$ cat config.mk
export PLATFORM = ihp-sg13g2
export DESIGN_NAME = memory_access
export DESIGN_NICKNAME = d
export VERILOG_FILES = /design/src/rtl/memory_access_pkg.sv /design/src/rtl/memory_access_lsu_align.sv /design/src/rtl/memory_access.sv
export SDC_FILE = /design/constraint.sdc
export NUM_CORES = 1
export LEC_CHECK = 0
export ABC_CLOCK_PERIOD_IN_PS = 2400
export BUFFER_PORTS_ARGS = -buffer_cell sg13g2_buf_2
export CORE_ASPECT_RATIO = 0.8
export CORE_MARGIN = 22
export CORE_UTILIZATION = 45
export CTS_CLUSTER_DIAMETER = 200
export DETAILED_ROUTE_END_ITERATION = 16
export PLACE_DENSITY = 0.87
export SLEW_MARGIN = 30
export SYNTH_ARGS = -nofsm -noshare
export SYNTH_HDL_FRONTEND = slang
export SYNTH_SLANG_ARGS = --single-unit
$ cat constraint.sdc
create_clock -name clk -period 2.4 [get_ports clk]
set_input_delay 0.36 -clock clk [delete_from_list [all_inputs] [get_ports clk]]
set_output_delay 0.36 -clock clk [all_outputs]
set_load 0.01 [all_outputs]
$ cat src/rtl/memory_access_pkg.sv
// rtl/memory_access_pkg.sv - shared types and funct3 encodings for the memory stage
package mem_pkg;

  typedef enum logic [1:0] {
    IDLE = 2'd0,
    REQ  = 2'd1,
    DONE = 2'd2
  } mem_state_t;

  localparam logic [2:0] F3_LB  = 3'b000;
  localparam logic [2:0] F3_LH  = 3'b001;
  localparam logic [2:0] F3_LW  = 3'b010;
  localparam logic [2:0] F3_LBU = 3'b100;
  localparam logic [2:0] F3_LHU = 3'b101;

  // size is funct3[1:0]; the reserved size 2'b11 is handled like a word
  function automatic logic is_misaligned(input logic [1:0] size, input logic [1:0] addr);
    case (size)
      2'b00:   return 1'b0;
      2'b01:   return addr[0];
      default: return addr != 2'b00;
    endcase
  endfunction

endpackage

$ cat src/rtl/memory_access_lsu_align.sv
// rtl/memory_access_lsu_align.sv - byte-lane formatting for loads and stores
module lsu_align
  import mem_pkg::*;
(
  input  logic [1:0]  addr_i,
  input  logic [2:0]  funct3_i,
  input  logic [31:0] wdata_i,
  input  logic [31:0] rdata_i,
  output logic [3:0]  be_o,
  output logic [31:0] wdata_o,
  output logic [31:0] rdata_o,
  output logic        misalign_o
);

  logic [7:0]  byte_sel;
  logic [15:0] half_sel;

  always_comb begin
    case (addr_i)
      2'd0:    byte_sel = rdata_i[7:0];
      2'd1:    byte_sel = rdata_i[15:8];
      2'd2:    byte_sel = rdata_i[23:16];
      default: byte_sel = rdata_i[31:24];
    endcase
    half_sel = addr_i[1] ? rdata_i[31:16] : rdata_i[15:0];
  end

  // funct3[2] marks the unsigned load variants
  always_comb begin
    misalign_o = is_misaligned(funct3_i[1:0], addr_i);
    case (funct3_i[1:0])
      2'b00: begin
        be_o    = 4'b0001 << addr_i;
        wdata_o = {4{wdata_i[7:0]}};
        rdata_o = funct3_i[2] ? {24'd0, byte_sel} : {{24{byte_sel[7]}}, byte_sel};
      end
      2'b01: begin
        be_o    = 4'b0011 << {addr_i[1], 1'b0};
        wdata_o = {2{wdata_i[15:0]}};
        rdata_o = funct3_i[2] ? {16'd0, half_sel} : {{16{half_sel[15]}}, half_sel};
      end
      default: begin
        be_o    = 4'b1111;
        wdata_o = wdata_i;
        rdata_o = rdata_i;
      end
    endcase
  end

endmodule

$ cat src/rtl/memory_access.sv
// rtl/memory_access.sv - RV32I memory stage: EX/MEM register, data-memory handshake, load/store formatting
module memory_access
  import mem_pkg::*;
#(
  parameter int DATA_WIDTH = 32,
  parameter int ADDR_WIDTH = 32
) (
  input  logic                  clk,
  input  logic                  rst_n,
  input  logic                  ValidE_i,
  input  logic                  FlushE_i,
  input  logic [DATA_WIDTH-1:0] ALUResultE_i,
  input  logic [DATA_WIDTH-1:0] WriteDataE_i,
  input  logic [DATA_WIDTH-1:0] PCPlus4E_i,
  input  logic [4:0]            RdE_i,
  input  logic                  RegWriteE_i,
  input  logic [1:0]            ResultSrcE_i,
  input  logic                  MemReadE_i,
  input  logic                  MemWriteE_i,
  input  logic [2:0]            MemCtrlE_i,
  output logic                  StallM_o,
  output logic                  DMemReq_o,
  output logic                  DMemWe_o,
  output logic [ADDR_WIDTH-1:0] DMemAddr_o,
  output logic [DATA_WIDTH-1:0] DMemWData_o,
  output logic [3:0]            DMemBe_o,
  input  logic [DATA_WIDTH-1:0] DMemRData_i,
  input  logic                  DMemAck_i,
  output logic                  ValidM_o,
  output logic [DATA_WIDTH-1:0] ALUResultM_o,
  output logic [DATA_WIDTH-1:0] ReadDataM_o,
  output logic [DATA_WIDTH-1:0] PCPlus4M_o,
  output logic [4:0]            RdM_o,
  output logic                  RegWriteM_o,
  output logic [1:0]            ResultSrcM_o,
  output logic                  MisalignM_o
);

  mem_state_t      state_q, state_d;
  logic            mvalid_q, regwrite_q, memread_q, memwrite_q;
  logic [31:0]     alu_q, wdata_q, pc4_q, rdata_q;
  logic [4:0]      rd_q;
  logic [1:0]      resultsrc_q;
  logic [2:0]      funct3_q;
  logic            capture, mvalid_d, in_req, misalign_m;
  logic [3:0]      be;
  logic [31:0]     wdata_rep, rdata_ext;
  logic            lsu_misalign;

  lsu_align u_lsu_align (
    .addr_i     (alu_q[1:0]),
    .funct3_i   (funct3_q),
    .wdata_i    (wdata_q),
    .rdata_i    (DMemRData_i),
    .be_o       (be),
    .wdata_o    (wdata_rep),
    .rdata_o    (rdata_ext),
    .misalign_o (lsu_misalign)
  );

  assign in_req   = (state_q == REQ);
  assign capture  = !in_req;
  assign mvalid_d = ValidE_i & ~FlushE_i;

  // Leaving IDLE or DONE is decided by what is being captured on this edge
  always_comb begin
    state_d = state_q;
    if (in_req) begin
      if (DMemAck_i) state_d = DONE;
    end else if (mvalid_d && (MemReadE_i || MemWriteE_i) &&
                 !is_misaligned(MemCtrlE_i[1:0], ALUResultE_i[1:0])) begin
      state_d = REQ;
    end else begin
      state_d = IDLE;
    end
  end

  always_ff @(posedge clk or negedge rst_n) begin
    if (!rst_n) begin
      state_q     <= IDLE;
      mvalid_q    <= 1'b0;
      alu_q       <= '0;
      wdata_q     <= '0;
      pc4_q       <= '0;
      rd_q        <= '0;
      regwrite_q  <= 1'b0;
      resultsrc_q <= '0;
      memread_q   <= 1'b0;
      memwrite_q  <= 1'b0;
      funct3_q    <= '0;
      rdata_q     <= '0;
    end else begin
      state_q <= state_d;
      if (capture) begin
        mvalid_q    <= mvalid_d;
        alu_q       <= ALUResultE_i;
        wdata_q     <= WriteDataE_i;
        pc4_q       <= PCPlus4E_i;
        rd_q        <= RdE_i;
        regwrite_q  <= RegWriteE_i;
        resultsrc_q <= ResultSrcE_i;
        memread_q   <= MemReadE_i;
        memwrite_q  <= MemWriteE_i;
        funct3_q    <= MemCtrlE_i;
      end
      if (in_req && DMemAck_i && memread_q) rdata_q <= rdata_ext;
    end
  end

  assign misalign_m   = mvalid_q & (memread_q | memwrite_q) & lsu_misalign;

  assign StallM_o     = in_req;
  assign DMemReq_o    = in_req;
  assign DMemWe_o     = in_req & memwrite_q;
  assign DMemAddr_o   = {alu_q[ADDR_WIDTH-1:2], 2'b00};
  assign DMemWData_o  = wdata_rep;
  assign DMemBe_o     = in_req ? be : 4'b0000;
  assign ValidM_o     = mvalid_q & ((state_q == IDLE) | (state_q == DONE));
  assign ALUResultM_o = alu_q;
  assign ReadDataM_o  = rdata_q;
  assign PCPlus4M_o   = pc4_q;
  assign RdM_o        = rd_q;
  assign RegWriteM_o  = mvalid_q & regwrite_q & ~misalign_m;
  assign ResultSrcM_o = resultsrc_q;
  assign MisalignM_o  = misalign_m;

endmodule

==> Implementation_results.wiki, run 1 <==
{| class="wikitable"
! Metric !! Value
|-
| Die Height || roughly 190 um
|-
| ANT cells || 0
|-
| Buffer levels on the longest clock path || 3
|-
| Xor/xnor cell area share of the yosys netlist || 0
|-
| Starting DRC count in detailed routing || about 270
|-
| Dpl hpwl || about 26,000 um
|-
| Setup slack of the critical path after layout || 0.5629 ns
|-
| Share of synthesized area occupied by flip-flops and latches || 0.5897
|-
| Number of synthesized register bits || 144
|-
| Cell breakdown of the critical path || buf_1 > nand2b_1 > a21o_1 > and2_1 > buf_2
|-
| Violated checks || max-fanout violations
|-
| Sink count of the clock tree || between 100 and 150
|-
| Total routing resource utilization after global routing || 0.09504
|-
| Total DRC errors in the routed layout || 0
|-
| Metal3 Wirelength || 14,240 um
|-
| Metal4 Routed Length || roughly 480 um
|-
| Worst slew slack as a fraction of its limit || 0.7979
|-
| First drt pass iteration count || 4
|-
| Post-CTS Hold Fix Bufs || 0
|-
| Fraction of final layout cells with drive strength greater than 1 || 0.4009
|-
| Number of well-tap cells placed || 0
|-
| Kind of start point of the critical path || register
|-
| Minimum setup slack after placement || roughly 0.85 ns
|-
| ANT nets after route || 0
|-
| Final hold vios || 0
|-
| Per-cell via count in the routed design || approximately 5.7
|-
| Commonest non-fill, non-tap cells in the layout || 321 x sg13g2_buf_2, 144 x sg13g2_dfrbpq_1, 126 x sg13g2_mux2_1, 67 x sg13g2_buf_1, 41 x sg13g2_nand3_1
|-
| Count of buffers from port buffering || 320
|-
| Sw power || approximately 1500 uW
|-
| # resized after CTS || 0
|-
| Via count || 5,308
|-
| Leakage component of the power || approximately 0.76 uW
|-
| Clock slew at reported path FFs || roughly 0.02 ns
|-
| Antenna violations before repair || 0
|-
| Clock period minus worst slack || ~1.8 ns
|-
| Slowest cell on crit path || sg13g2_dfrbpq_1
|-
| Synth top area cells || sg13g2_dfrbpq_1 59%, sg13g2_mux2_1 19%, sg13g2_buf_1 3.4%
|-
| Number of CTS-inserted buffers || 49
|-
| Hold crit path type || input port to register
|-
| Arr. time, crit path || ~1.5 ns
|-
| Via count of the first global-routing pass || ~5.8k
|-
| Setup crit end kind || output port
|-
| Required arrival time at the worst endpoint || about 2 ns
|-
| Die area || ~43,000 um^2
|-
| Worst Clk Skew || between 0.006 and 0.007 ns
|-
| Final WL || 31,090 um
|-
| Weighted congestion at the end of routability-driven global placement || about 0.64
|-
| Setup TNS || 0 ns
|-
| Largest family of logic cells by synthesized area || multiplexers
|-
| WP buf/inv || 2
|-
| Pin count of the biggest net entering global routing || 17
|-
| Most area-hungry cell type in the Yosys netlist || sg13g2_dfrbpq_1
|-
| Initial Utilization || 0.4579
|-
| Complex-gate fraction of the synthesized area || 0.07168
|-
| Internal power component || 6250 uW
|-
| Post-Route Hold Slack || about 0.17 ns
|-
| Count of synthesis-stage warnings from yosys || 1
|-
| Top Metal Used || Metal4
|-
| Crit Path Class || register to output port
|-
| Number of buffers added for setup after CTS || 0
|-
| Number of primary I/O pins || around 320
|-
| Highest ir drop seen on vdd || roughly 7300 uV
|-
| Number of max-fanout violations in the final report || 1
|-
| Total Nets Final || 1,065
|-
| Combinational share of power || 0.142
|-
| Fraction of power spent switching nets || 0.1981
|-
| Result of the run || complete, but fails checks
|-
| Floorplan core area || between 20,000 and 30,000 um^2
|-
| Mux cell area share after synthesis || 0.1911
|-
| Proportion of netlist area held by the largest area contributor || 0.5897
|-
| Synthesized cell area || roughly 12,000 um^2
|-
| RSZ-0062 raised after global routing || false
|-
| Measured slew at the worst slew-check pin || just over 0.5 ns
|-
| Sum of routed wire segments on Metal2 || between 15,000 and 20,000 um
|-
| Number of standard-cell rows in the floorplan || 38
|-
| Clock power share || 0.364
|-
| # Max-Cap Violations || 0
|-
| Largest delay share family, worst path || simple AND/OR/NAND/NOR gates
|-
| Most common cell after layout, fill and taps aside || sg13g2_buf_2
|-
| Biggest cell delay along the critical path || between 0.2 and 0.3 ns
|-
| Wire length of the first global-routing pass || approximately 45,000 um
|-
| Setup-failing EPs final || 0
|-
| Sequential power share || 0.494
|-
| Pins over their slew limit || 0
|-
| Die Wd || between 200 and 250 um
|-
| Post-synthesis simple-gate area fraction || 0.08144
|-
| Clock network latency to the later pin of the worst-skew pair || 0.36 ns
|-
| Library cells used by synthesis || 27
|-
| FMAX || ~0.54 GHz
|-
| Number of cells produced by synthesis || between 500 and 600
|-
| Clock H-tree levels || 5
|-
| Detailed-route wire length per cell || between 30 and 40 um
|-
| Maximum fanout along the worst path || 8
|-
| Clock tree root driver cell || sg13g2_buf_8
|-
| Power Density || ~480 nW/um^2
|-
| Fin crit share || 0.7655
|-
| Area delta synth->final || 36.00%
|-
| Mean instance size in the synthesized netlist || 21.40 um^2
|-
| Overflow after GRT || 0
|-
| CTS tree || done
|}
-- flip-flops by register name (all words and copies together), names as in the netlist, 2 cells and up --
signal        cells
ALUResultM_o     32
PCPlus4M_o       32
RdM_o             5
ReadDataM_o      32
ResultSrcM_o      2
funct3_q          3
state_q           2
wdata_q          32
-- layout make-up --
class	count	area, um^2
timing repair buffer	388	3398
tie	2	14.52
inverter	15	94.35
multi-input combinational	319	4119
clock inverter	16	87.09
clock buffer	49	1504
fill	1249	9859
sequential	144	7054
-- worst register-to-register path: stages, from the launching register on --
cell             delay, ns
sg13g2_dfrbpq_1       0.16
sg13g2_nand2b_1       0.24
sg13g2_inv_8          0.06
sg13g2_buf_1          0.20
sg13g2_and3_2         0.23
sg13g2_buf_1          0.17
sg13g2_buf_1          0.18
sg13g2_nand3_1        0.11
sg13g2_nand3_1        0.06
-- Yosys cell counts, drive strengths merged --
cell type    n
nand2       27
nor2b       16
nor2        14
inv         15
o21ai       24
or2          2
buf         80
dfrbpq     144
a22oi       17
nor3         1
tielo        1
and2         5
nand3       41
a21oi       13
nand4        2
mux2       126
a221oi       8
and3         2
a21o        17
nand2b       4
-- per-layer routing --
layer,track usage,vias up
Metal5,0,-
Metal4,0.0001031,0
Metal3,0.1552,74
Metal2,0.2331,2459
Metal1,-,2775
-- power groups by stage --
stage	registers, uW	clock network (uW)	logic (uW)
finish	3850	2840	1110
global route	3880	2980	1200
CTS	3850	2860	1120
detailed placement	3870	0	1120
global placement	3860	0	1090
floorplan	3890	0	491
-- worst paths after layout --
check,start,to,slack [ns],depth (start not counted)
setup / recovery,funct3_q[0],DMemBe_o[0],0.56,5
hold / removal,DMemRData_i[3],ReadDataM_o[3],0.17,3
setup reg to reg,state_q[1],ReadDataM_o[24],0.85,8
hold reg to reg,mvalid_q,mvalid_q,0.29,2
max in group asynchronous,rst_n,ReadDataM_o[12],1.41,4
min in group asynchronous,rst_n,PCPlus4M_o[24],0.26,1
-- logic make-up after synthesis --
| kind of cell | Yosys count |
|---|---|
| flip-flops | 144 |
| buffers and inverters | 95 |
| AND/OR/NAND/NOR | 114 |
| multiplexers | 126 |
| AO/OA/AOI/OAI | 79 |
| other | 1 |
-- through the flow --
step           std cells    util  area, um^2  power (uW)
3_5_place_dp         868  0.5618       14680        4986
5_1_grt              933  0.6227       16270        8063
6_report             933  0.6227       16270        7794
4_1_cts              933  0.6227       16270        7832
2_1_floorplan        560       -       11970        4383
3_3_place_gp         868  0.5618       14680        4955
Power figures use the tool's default switching activity.
==> run 2: changes to the inputs <==
--- a/config.mk
+++ b/config.mk
@@ -5,14 +5,15 @@
 export SDC_FILE = /design/constraint.sdc
 export NUM_CORES = 1
 export LEC_CHECK = 0
-export ABC_CLOCK_PERIOD_IN_PS = 2400
+export ABC_AREA = 1
+export ABC_CLOCK_PERIOD_IN_PS = 1750
 export BUFFER_PORTS_ARGS = -buffer_cell sg13g2_buf_2
 export CORE_ASPECT_RATIO = 0.8
 export CORE_MARGIN = 22
 export CORE_UTILIZATION = 45
 export CTS_CLUSTER_DIAMETER = 200
 export DETAILED_ROUTE_END_ITERATION = 16
-export PLACE_DENSITY = 0.87
+export PLACE_DENSITY = 0.86
 export SLEW_MARGIN = 30
 export SYNTH_ARGS = -nofsm -noshare
 export SYNTH_HDL_FRONTEND = slang
==> constraint.sdc (replaced) <==
create_clock -name clk -period 1.75 [get_ports clk]
set_input_delay 0.2625 -clock clk [delete_from_list [all_inputs] [get_ports clk]]
set_output_delay 0.2625 -clock clk [all_outputs]
set_load 0.01 [all_outputs]
==> run 2 against run 1 <==
Effect of this change: the run still ends with max-fanout violations unresolved; combinational power increased by 53%; non-clock buffer count increased by 10; via count increased by 11%.
==> Implementation_results.wiki, run 2 <==
{| class="wikitable"
! Metric !! Value
|-
| RSZ-0062 raised after global routing || false
|-
| Sw power || 2270 uW
|-
| Number of standard-cell rows in the floorplan || 39
|-
| Number of synthesized register bits || 144
|-
| Biggest cell delay along the critical path || ~0.18 ns
|-
| Most area-hungry cell type in the Yosys netlist || sg13g2_dfrbpq_1
|-
| Library cells used by synthesis || 28
|-
| Required arrival time at the worst endpoint || between 1 and 1.5 ns
|-
| Hold crit path type || input port to register
|-
| Kind of start point of the critical path || register
|-
| Detailed-route wire length per cell || about 32 um
|-
| Cell repeated most along the worst path || sg13g2_buf_2
|-
| First drt pass iteration count || 4
|-
| Crit Path Class || register to output port
|-
| Synth top area cells || sg13g2_dfrbpq_1 57%, sg13g2_mux2_1 12%, sg13g2_nor2_1 4.6%
|-
| Setup slack of the critical path after layout || ~0.14 ns
|-
| Clock slew at reported path FFs || around 0.030 ns
|-
| ANT nets after route || 0
|-
| Fin crit share || 0.9225
|-
| Number of primary I/O pins || between 300 and 400
|-
| # Max-Cap Violations || 0
|-
| Core utilization of the finished layout || 0.6165
|-
| Setup-failing EPs final || 0
|-
| Fraction of power spent switching nets || 0.2073
|-
| ANT cells || 0
|-
| Starting DRC count in detailed routing || 266
|-
| Total routing resource utilization after global routing || 0.09953
|-
| Die area || between 40,000 and 50,000 um^2
|-
| Clock tree root driver cell || sg13g2_buf_8
|-
| Highest ir drop seen on vdd || 5240 uV
|-
| Commonest non-fill, non-tap cells in the layout || 328 x sg13g2_buf_2, 144 x sg13g2_dfrbpq_1, 85 x sg13g2_mux2_1, 78 x sg13g2_nor2_1, 74 x sg13g2_inv_1
|-
| Combinational share of power || 0.155
|-
| Per-cell via count in the routed design || 5.522
|-
| Worst Clk Skew || between 0.008 and 0.009 ns
|-
| Clock power share || 0.359
|-
| RR Startpoint || state_q[0]
|-
| Slowest cell on crit path || sg13g2_dfrbpq_1
|-
| Leading register cell type out of synthesis || sg13g2_dfrbpq_1
|-
| Cell count of the worst reg-to-reg path || 7
|-
| Power Density || between 600 and 700 nW/um^2
|-
| Dpl hpwl || approximately 27,000 um
|-
| Leakage component of the power || about 0.80 uW
|-
| Internal power component || between 8000 and 9000 uW
|-
| CTS tree || done
|-
| Sequential power share || 0.486
|-
| Via count of the first global-routing pass || roughly 6k
|-
| Overflow after GRT || 0
|-
| Antenna violations before repair || 0
|-
| Initial Utilization || 0.4543
|-
| Filler Cells Inserted || between 1k and 1.5k
|-
| Setup crit end kind || output port
|-
| Maximum fanout along the worst path || 8
|-
| Final hold vios || 0
|-
| Total DRC errors in the routed layout || 0
|-
| Clock H-tree levels || 5
|-
| Min-delay src || DMemAck_i
|-
| Area delta synth->final || 35.71%
|-
| Clock network latency to the later pin of the worst-skew pair || ~0.37 ns
|-
| Cell count after placement || 1,000
|-
| Number of well-tap cells placed || 0
|-
| Minimum setup slack after placement || 0.3157 ns
|-
| Mean instance size in the synthesized netlist || 18.27 um^2
|-
| Weighted congestion at the end of routability-driven global placement || between 0.6 and 0.7
|-
| Fraction of final layout cells with drive strength greater than 1 || 0.3876
|-
| Violated checks || max-fanout violations
|-
| Via count || a little under 6k
|-
| Synthesized cell area || 12,410 um^2
|-
| Clock period minus worst slack || approximately 1.6 ns
|-
| Setup slack on the worst flop-to-flop path || approximately 0.33 ns
|-
| Pins over their slew limit || 0
|-
| Sink count of the clock tree || around 140
|-
| CP startpoint || state_q[0]
|-
| Die Height || 192.5 um
|-
| Number of standard cells in the final layout excluding fillers || approximately 1.1k
|-
| Number of CTS-inserted buffers || between 40 and 50
|-
| Most used standard cells in the synthesized netlist || 144 x sg13g2_dfrbpq_1, 85 x sg13g2_mux2_1, 78 x sg13g2_nor2_1
|-
| Cell breakdown of the critical path || nor2b_1 > buf_2 > buf_2 > buf_2 > buf_2 > buf_2
|-
| Share of synthesized area occupied by flip-flops and latches || 0.5685
|-
| Count of buffers from port buffering || 320
|-
| Arr. time, crit path || 1.35 ns
|-
| Number of cells produced by synthesis || about 680
|-
| Post-Route Hold Slack || 0.05894 ns
|-
| Count of synthesis-stage warnings from yosys || 1
|-
| Total Nets Final || roughly 1.2k
|-
| Number of max-fanout violations in the final report || 1
|-
| Pin count of the biggest net entering global routing || 17
|-
| Post-CTS Hold Fix Bufs || 0
|-
| Final WL || 34,020 um
|-
| Proportion of netlist area held by the largest area contributor || 0.5685
|-
| Result of the run || complete, but fails checks
|-
| Wire length of the first global-routing pass || 48,560 um
|-
| Buffer levels on the longest clock path || 3
|-
| Worst slew slack as a fraction of its limit || 0.8853
|-
| FMAX || approximately 0.62 GHz
|-
| Measured slew at the worst slew-check pin || between 0.2 and 0.3 ns
|-
| Floorplan core area || around 27,000 um^2
|-
| Leading cell type by number of instances after synthesis || sg13g2_dfrbpq_1
|-
| RR Endpoint || wdata_q[25]
|-
| CP endpoint || StallM_o
|-
| Most common cell after layout, fill and taps aside || sg13g2_buf_2
|-
| Die Wd || ~230 um
|-
| Setup TNS || 0 ns
|}
run 2: changes by cell type after synthesis, sizes merged, moves of 12 or more:
cell    previous run  this run
a21oi             13        34
o21ai             24        51
nand2b             4        16
nor3               1        27
nand2             27        53
nor2              14        83
nand3             41        14
mux2             126        85
inv               15        62
a21o              17         1
run 2: how the worst min path moves through the flow:
stage,end,slack [ns],cells after the start
after CTS,state_q[0],0.03,2
after detailed placement,regwrite_q,0.29,2
after global routing,state_q[0],0.03,2
after global placement,regwrite_q,0.29,2
after floorplan,regwrite_q,0.27,2
final,state_q[0],0.06,2
run 2: final cells by class:
cell class,instances,area (um^2),area share
sequential,144,7054,0.4189
clock buffer,49,1504,0.08932
clock inverter,16,87.09,0.005172
timing repair buffer,398,3500,0.2078
tie,2,14.52,0.0008620
inverter,62,362.9,0.02155
multi-input combinational,397,4316,0.2563
run 2: logic make-up (layout without fill, tap and decap cells):
group,count (synthesis),after routing,synth area share
AOI/OAI and AO/OA,96,96,0.07265
muxes,85,85,0.1243
other,1,2,0.0005849
and+or+nand+nor,216,216,0.1509
DFF,144,144,0.5685
buffers and inverters,137,525,0.08306
run 2: routing by layer:
layer | track usage | wire, um
Metal2 | 0.2269 | 16290
Metal3 | 0.1756 | 17200
Metal4 | 0.0009100 | 519
Metal5 | 0 | 6
run 2: repair_timing:
| action | in CTS | in global routing |
|---|---|---|
| resized for setup | 0 | 4 |
| setup buffers | 0 | 3 |
| hold endpoints to repair | 0 | 0 |
| endpoints found under the setup margin | 0 | 19 |
run 2: power by group through the flow:
| stage | combinational [uW] | sequential [uW] | clock (uW) |
|---|---|---|---|
| 2_1_floorplan | 764 | 5380 | 0 |
| 3_3_place_gp | 1670 | 5330 | 0 |
| 3_5_place_dp | 1700 | 5340 | 0 |
| 4_1_cts | 1710 | 5320 | 3950 |
| 5_1_grt | 1850 | 5370 | 4110 |
| 6_report | 1700 | 5320 | 3930 |
run 2: stage by stage:
stage / instance area [um^2] / total power [uW]
detailed placement: 15220 / 7038
global placement: 15220 / 6994
finish: 16840 / 10950
floorplan: 12420 / 6149
global route: 16840 / 11330
CTS: 16810 / 10990
run 2: critical path, delay by kind of cell, from the launching register on:
kind | cells | cell delay, ns
AND/OR/NAND/NOR | 1 | 0.13
buffers and inverters | 5 | 0.66
flip-flops | 1 | 0.18
==> run 3: changes to the inputs <==
--- a/config.mk
+++ b/config.mk
@@ -13,7 +13,7 @@
 export CORE_UTILIZATION = 45
 export CTS_CLUSTER_DIAMETER = 200
 export DETAILED_ROUTE_END_ITERATION = 16
-export PLACE_DENSITY = 0.86
+export PLACE_DENSITY = 0.88
 export SLEW_MARGIN = 30
 export SYNTH_ARGS = -nofsm -noshare
 export SYNTH_HDL_FRONTEND = slang
==> run 3 against run 2 <==
Effect of this change: the flow still finishes with violations (max-fanout violations); power is 0.14% lower; clock power hardly changed; first-iteration DRC count is 21% higher; global-route usage is 0.34 points higher; core utilization is 0.13 points higher; register-to-register slack worse by 0.04 ns; worst setup slack better by 0.013 ns; sequential power hardly changed; final area is 0.20% higher; routed wire length is 3.2% higher; critical path depth stayed put; largest cell class unchanged.
==> Implementation_results.wiki, run 3 (synthesis results as in run 2) <==
{| class="wikitable"
! Metric !! Value
|-
| Result of the run || complete, but fails checks
|-
| Violated checks || max-fanout violations
|-
| RSZ-0062 raised after global routing || false
|-
| Final hold vios || 0
|-
| Power Density || 648.1 nW/um^2
|-
| Setup crit end kind || output port
|-
| Count of buffers from port buffering || between 300 and 400
|-
| Starting DRC count in detailed routing || ~320
|-
| Clock power share || 0.357
|-
| Sw power || between 2000 and 2500 uW
|-
| Hold crit path type || input port to register
|-
| Maximum fanout along the worst path || 8
|-
| Post-Route Hold Slack || roughly 0.068 ns
|-
| Sequential power share || 0.487
|-
| Total Nets Final || approximately 1.2k
|-
| Arr. time, crit path || between 1 and 1.5 ns
|-
| Minimum setup slack after placement || approximately 0.25 ns
|-
| Number of well-tap cells placed || 0
|-
| Via count || 6,079
|-
| Clock slew at reported path FFs || approximately 0.03 ns
|-
| Fraction of final layout cells with drive strength greater than 1 || 0.3873
|-
| Highest ir drop seen on vdd || roughly 11,000 uV
|-
| Pin count of the biggest net entering global routing || 17
|-
| Most common cell after layout, fill and taps aside || sg13g2_buf_2
|-
| Initial Utilization || 0.4543
|-
| Number of max-fanout violations in the final report || 1
|-
| ANT nets after route || 0
|-
| Number of CTS-inserted buffers || 49
|-
| CTS tree || done
|-
| # Max-Cap Violations || 0
|-
| Layer with the highest usage after global routing || Metal2
|-
| Fin crit share || 0.9151
|-
| Via count of the first global-routing pass || roughly 6.4k
|-
| Buffer levels on the longest clock path || 3
|-
| Worst slew slack as a fraction of its limit || 0.8701
|-
| Final WL || between 30,000 and 40,000 um
|-
| Leakage component of the power || about 0.80 uW
|-
| FMAX || between 0.6 and 0.7 GHz
|-
| Kind of start point of the critical path || register
|-
| Internal power component || just under 9000 uW
|-
| Wire length of the first global-routing pass || around 50,000 um
|-
| Number of standard-cell rows in the floorplan || 39
|-
| Measured slew at the worst slew-check pin || roughly 0.33 ns
|-
| Die area || between 40,000 and 50,000 um^2
|-
| ANT cells || 0
|-
| Required arrival time at the worst endpoint || ~1.5 ns
|-
| Setup slack of the critical path after layout || 0.1486 ns
|-
| GR Util Metal2 || 0.2581
|-
| Combinational share of power || 0.156
|-
| Placement-stage cell area || 15,250 um^2
|-
| Clock tree root driver cell || sg13g2_buf_8
|-
| Weighted congestion at the end of routability-driven global placement || roughly 0.58
|-
| Area delta synth->final || 35.98%
|-
| Clock network latency to the later pin of the worst-skew pair || between 0.3 and 0.4 ns
|-
| Floorplan core area || roughly 27,000 um^2
|-
| Detailed-route wire length per cell || around 33 um
|-
| First drt pass iteration count || 5
|-
| Setup-failing EPs final || 0
|-
| Sink count of the clock tree || roughly 140
|-
| Clock H-tree levels || 5
|-
| Overflow after GRT || 0
|-
| Fraction of power spent switching nets || 0.2061
|-
| Final Instance Area || between 15,000 and 20,000 um^2
|-
| Die Wd || around 230 um
|-
| Pins over their slew limit || 0
|-
| Total DRC errors in the routed layout || 0
|-
| Post-CTS Hold Fix Bufs || 0
|-
| Overall Power || roughly 11,000 uW
|-
| Global routing Metal4 resource utilization || 0.003033
|-
| Die Height || between 150 and 200 um
|-
| Setup TNS || 0 ns
|-
| Crit Path Class || register to output port
|-
| Total routing resource utilization after global routing || 0.1030
|-
| Worst Clk Skew || approximately 0.0049 ns
|-
| Per-cell via count in the routed design || 5.660
|-
| Dpl hpwl || approximately 28,000 um
|-
| Metal3 usage || 0.1618
|-
| Number of primary I/O pins || 323
|-
| Antenna violations before repair || 0
|-
| Clock period minus worst slack || between 1.5 and 2 ns
|-
| Commonest non-fill, non-tap cells in the layout || 329 x sg13g2_buf_2, 143 x sg13g2_dfrbpq_1, 85 x sg13g2_mux2_1, 78 x sg13g2_nor2_1, 75 x sg13g2_buf_1
|}
==> run 3: stage by stage <==
stage,cells,utilization
detailed placement,1007,0.5585
floorplan,680,-
finish,1074,0.6178
global route,1074,0.6178
global placement,1007,0.5585
CTS,1072,0.6168
==> run 3: final timing paths <==
kind / startpoint / endpoint / slack [ns] / depth (start not counted)
worst max-delay path: ALUResultM_o[1] / RegWriteM_o / 0.15 / 6
worst min-delay path: DMemAck_i / state_q[0] / 0.07 / 2
worst max register to register: state_q[0] / ALUResultM_o[27] / 0.29 / 6
worst min register to register: regwrite_q / regwrite_q / 0.29 / 2
max in group asynchronous: rst_n / PCPlus4M_o[25] / 1.05 / 3
min in group asynchronous: rst_n / ReadDataM_o[11] / 0.32 / 2
==> run 3: power groups by stage <==
stage          logic (uW)  clock network, uW  registers (uW)
2_1_floorplan         764                  0            5380
3_3_place_gp         1660                  0            5330
3_5_place_dp         1700                  0            5340
4_1_cts              1720               3940            5320
5_1_grt              1850               4090            5370
6_report             1700               3910            5320
==> run 3: worst max-delay path, stage by stage (launching register included) <==
cell	delay, ns
sg13g2_dfrbpq_1	0.18
sg13g2_buf_1	0.17
sg13g2_nor2_2	0.08
sg13g2_buf_1	0.17
sg13g2_nor3_1	0.20
sg13g2_nor3_1	0.08
sg13g2_buf_2	0.10
==> run 3: cell type report <==
| class | count | area (um^2) |
|---|---|---|
| Multi-Input combinational cell | 397 | 4320 |
| Timing Repair Buffer | 404 | 3529 |
| Inverter | 62 | 362.9 |
| Clock buffer | 49 | 1504 |
| Fill cell | 1354 | 10440 |
| Clock inverter | 16 | 87.09 |
| Tie cell | 2 | 14.52 |
| Sequential cell | 144 | 7056 |
==> run 3: timing repair <==
item / CTS / global route
pin swaps: 1 / 1
endpoints found under the setup margin: 11 / 15
setup buffers: 0 / 2
hold endpoints to repair: 0 / 0
gates resized for setup: 1 / 6
==> run 3: layer usage <==
| metal | up-vias | wire length [um] |
|---|---|---|
| Metal4 | 0 | 1017 |
| Metal3 | 172 | 15470 |
| Metal1 | 3085 | - |
| Metal5 | - | 0 |
| Metal2 | 2822 | 18640 |
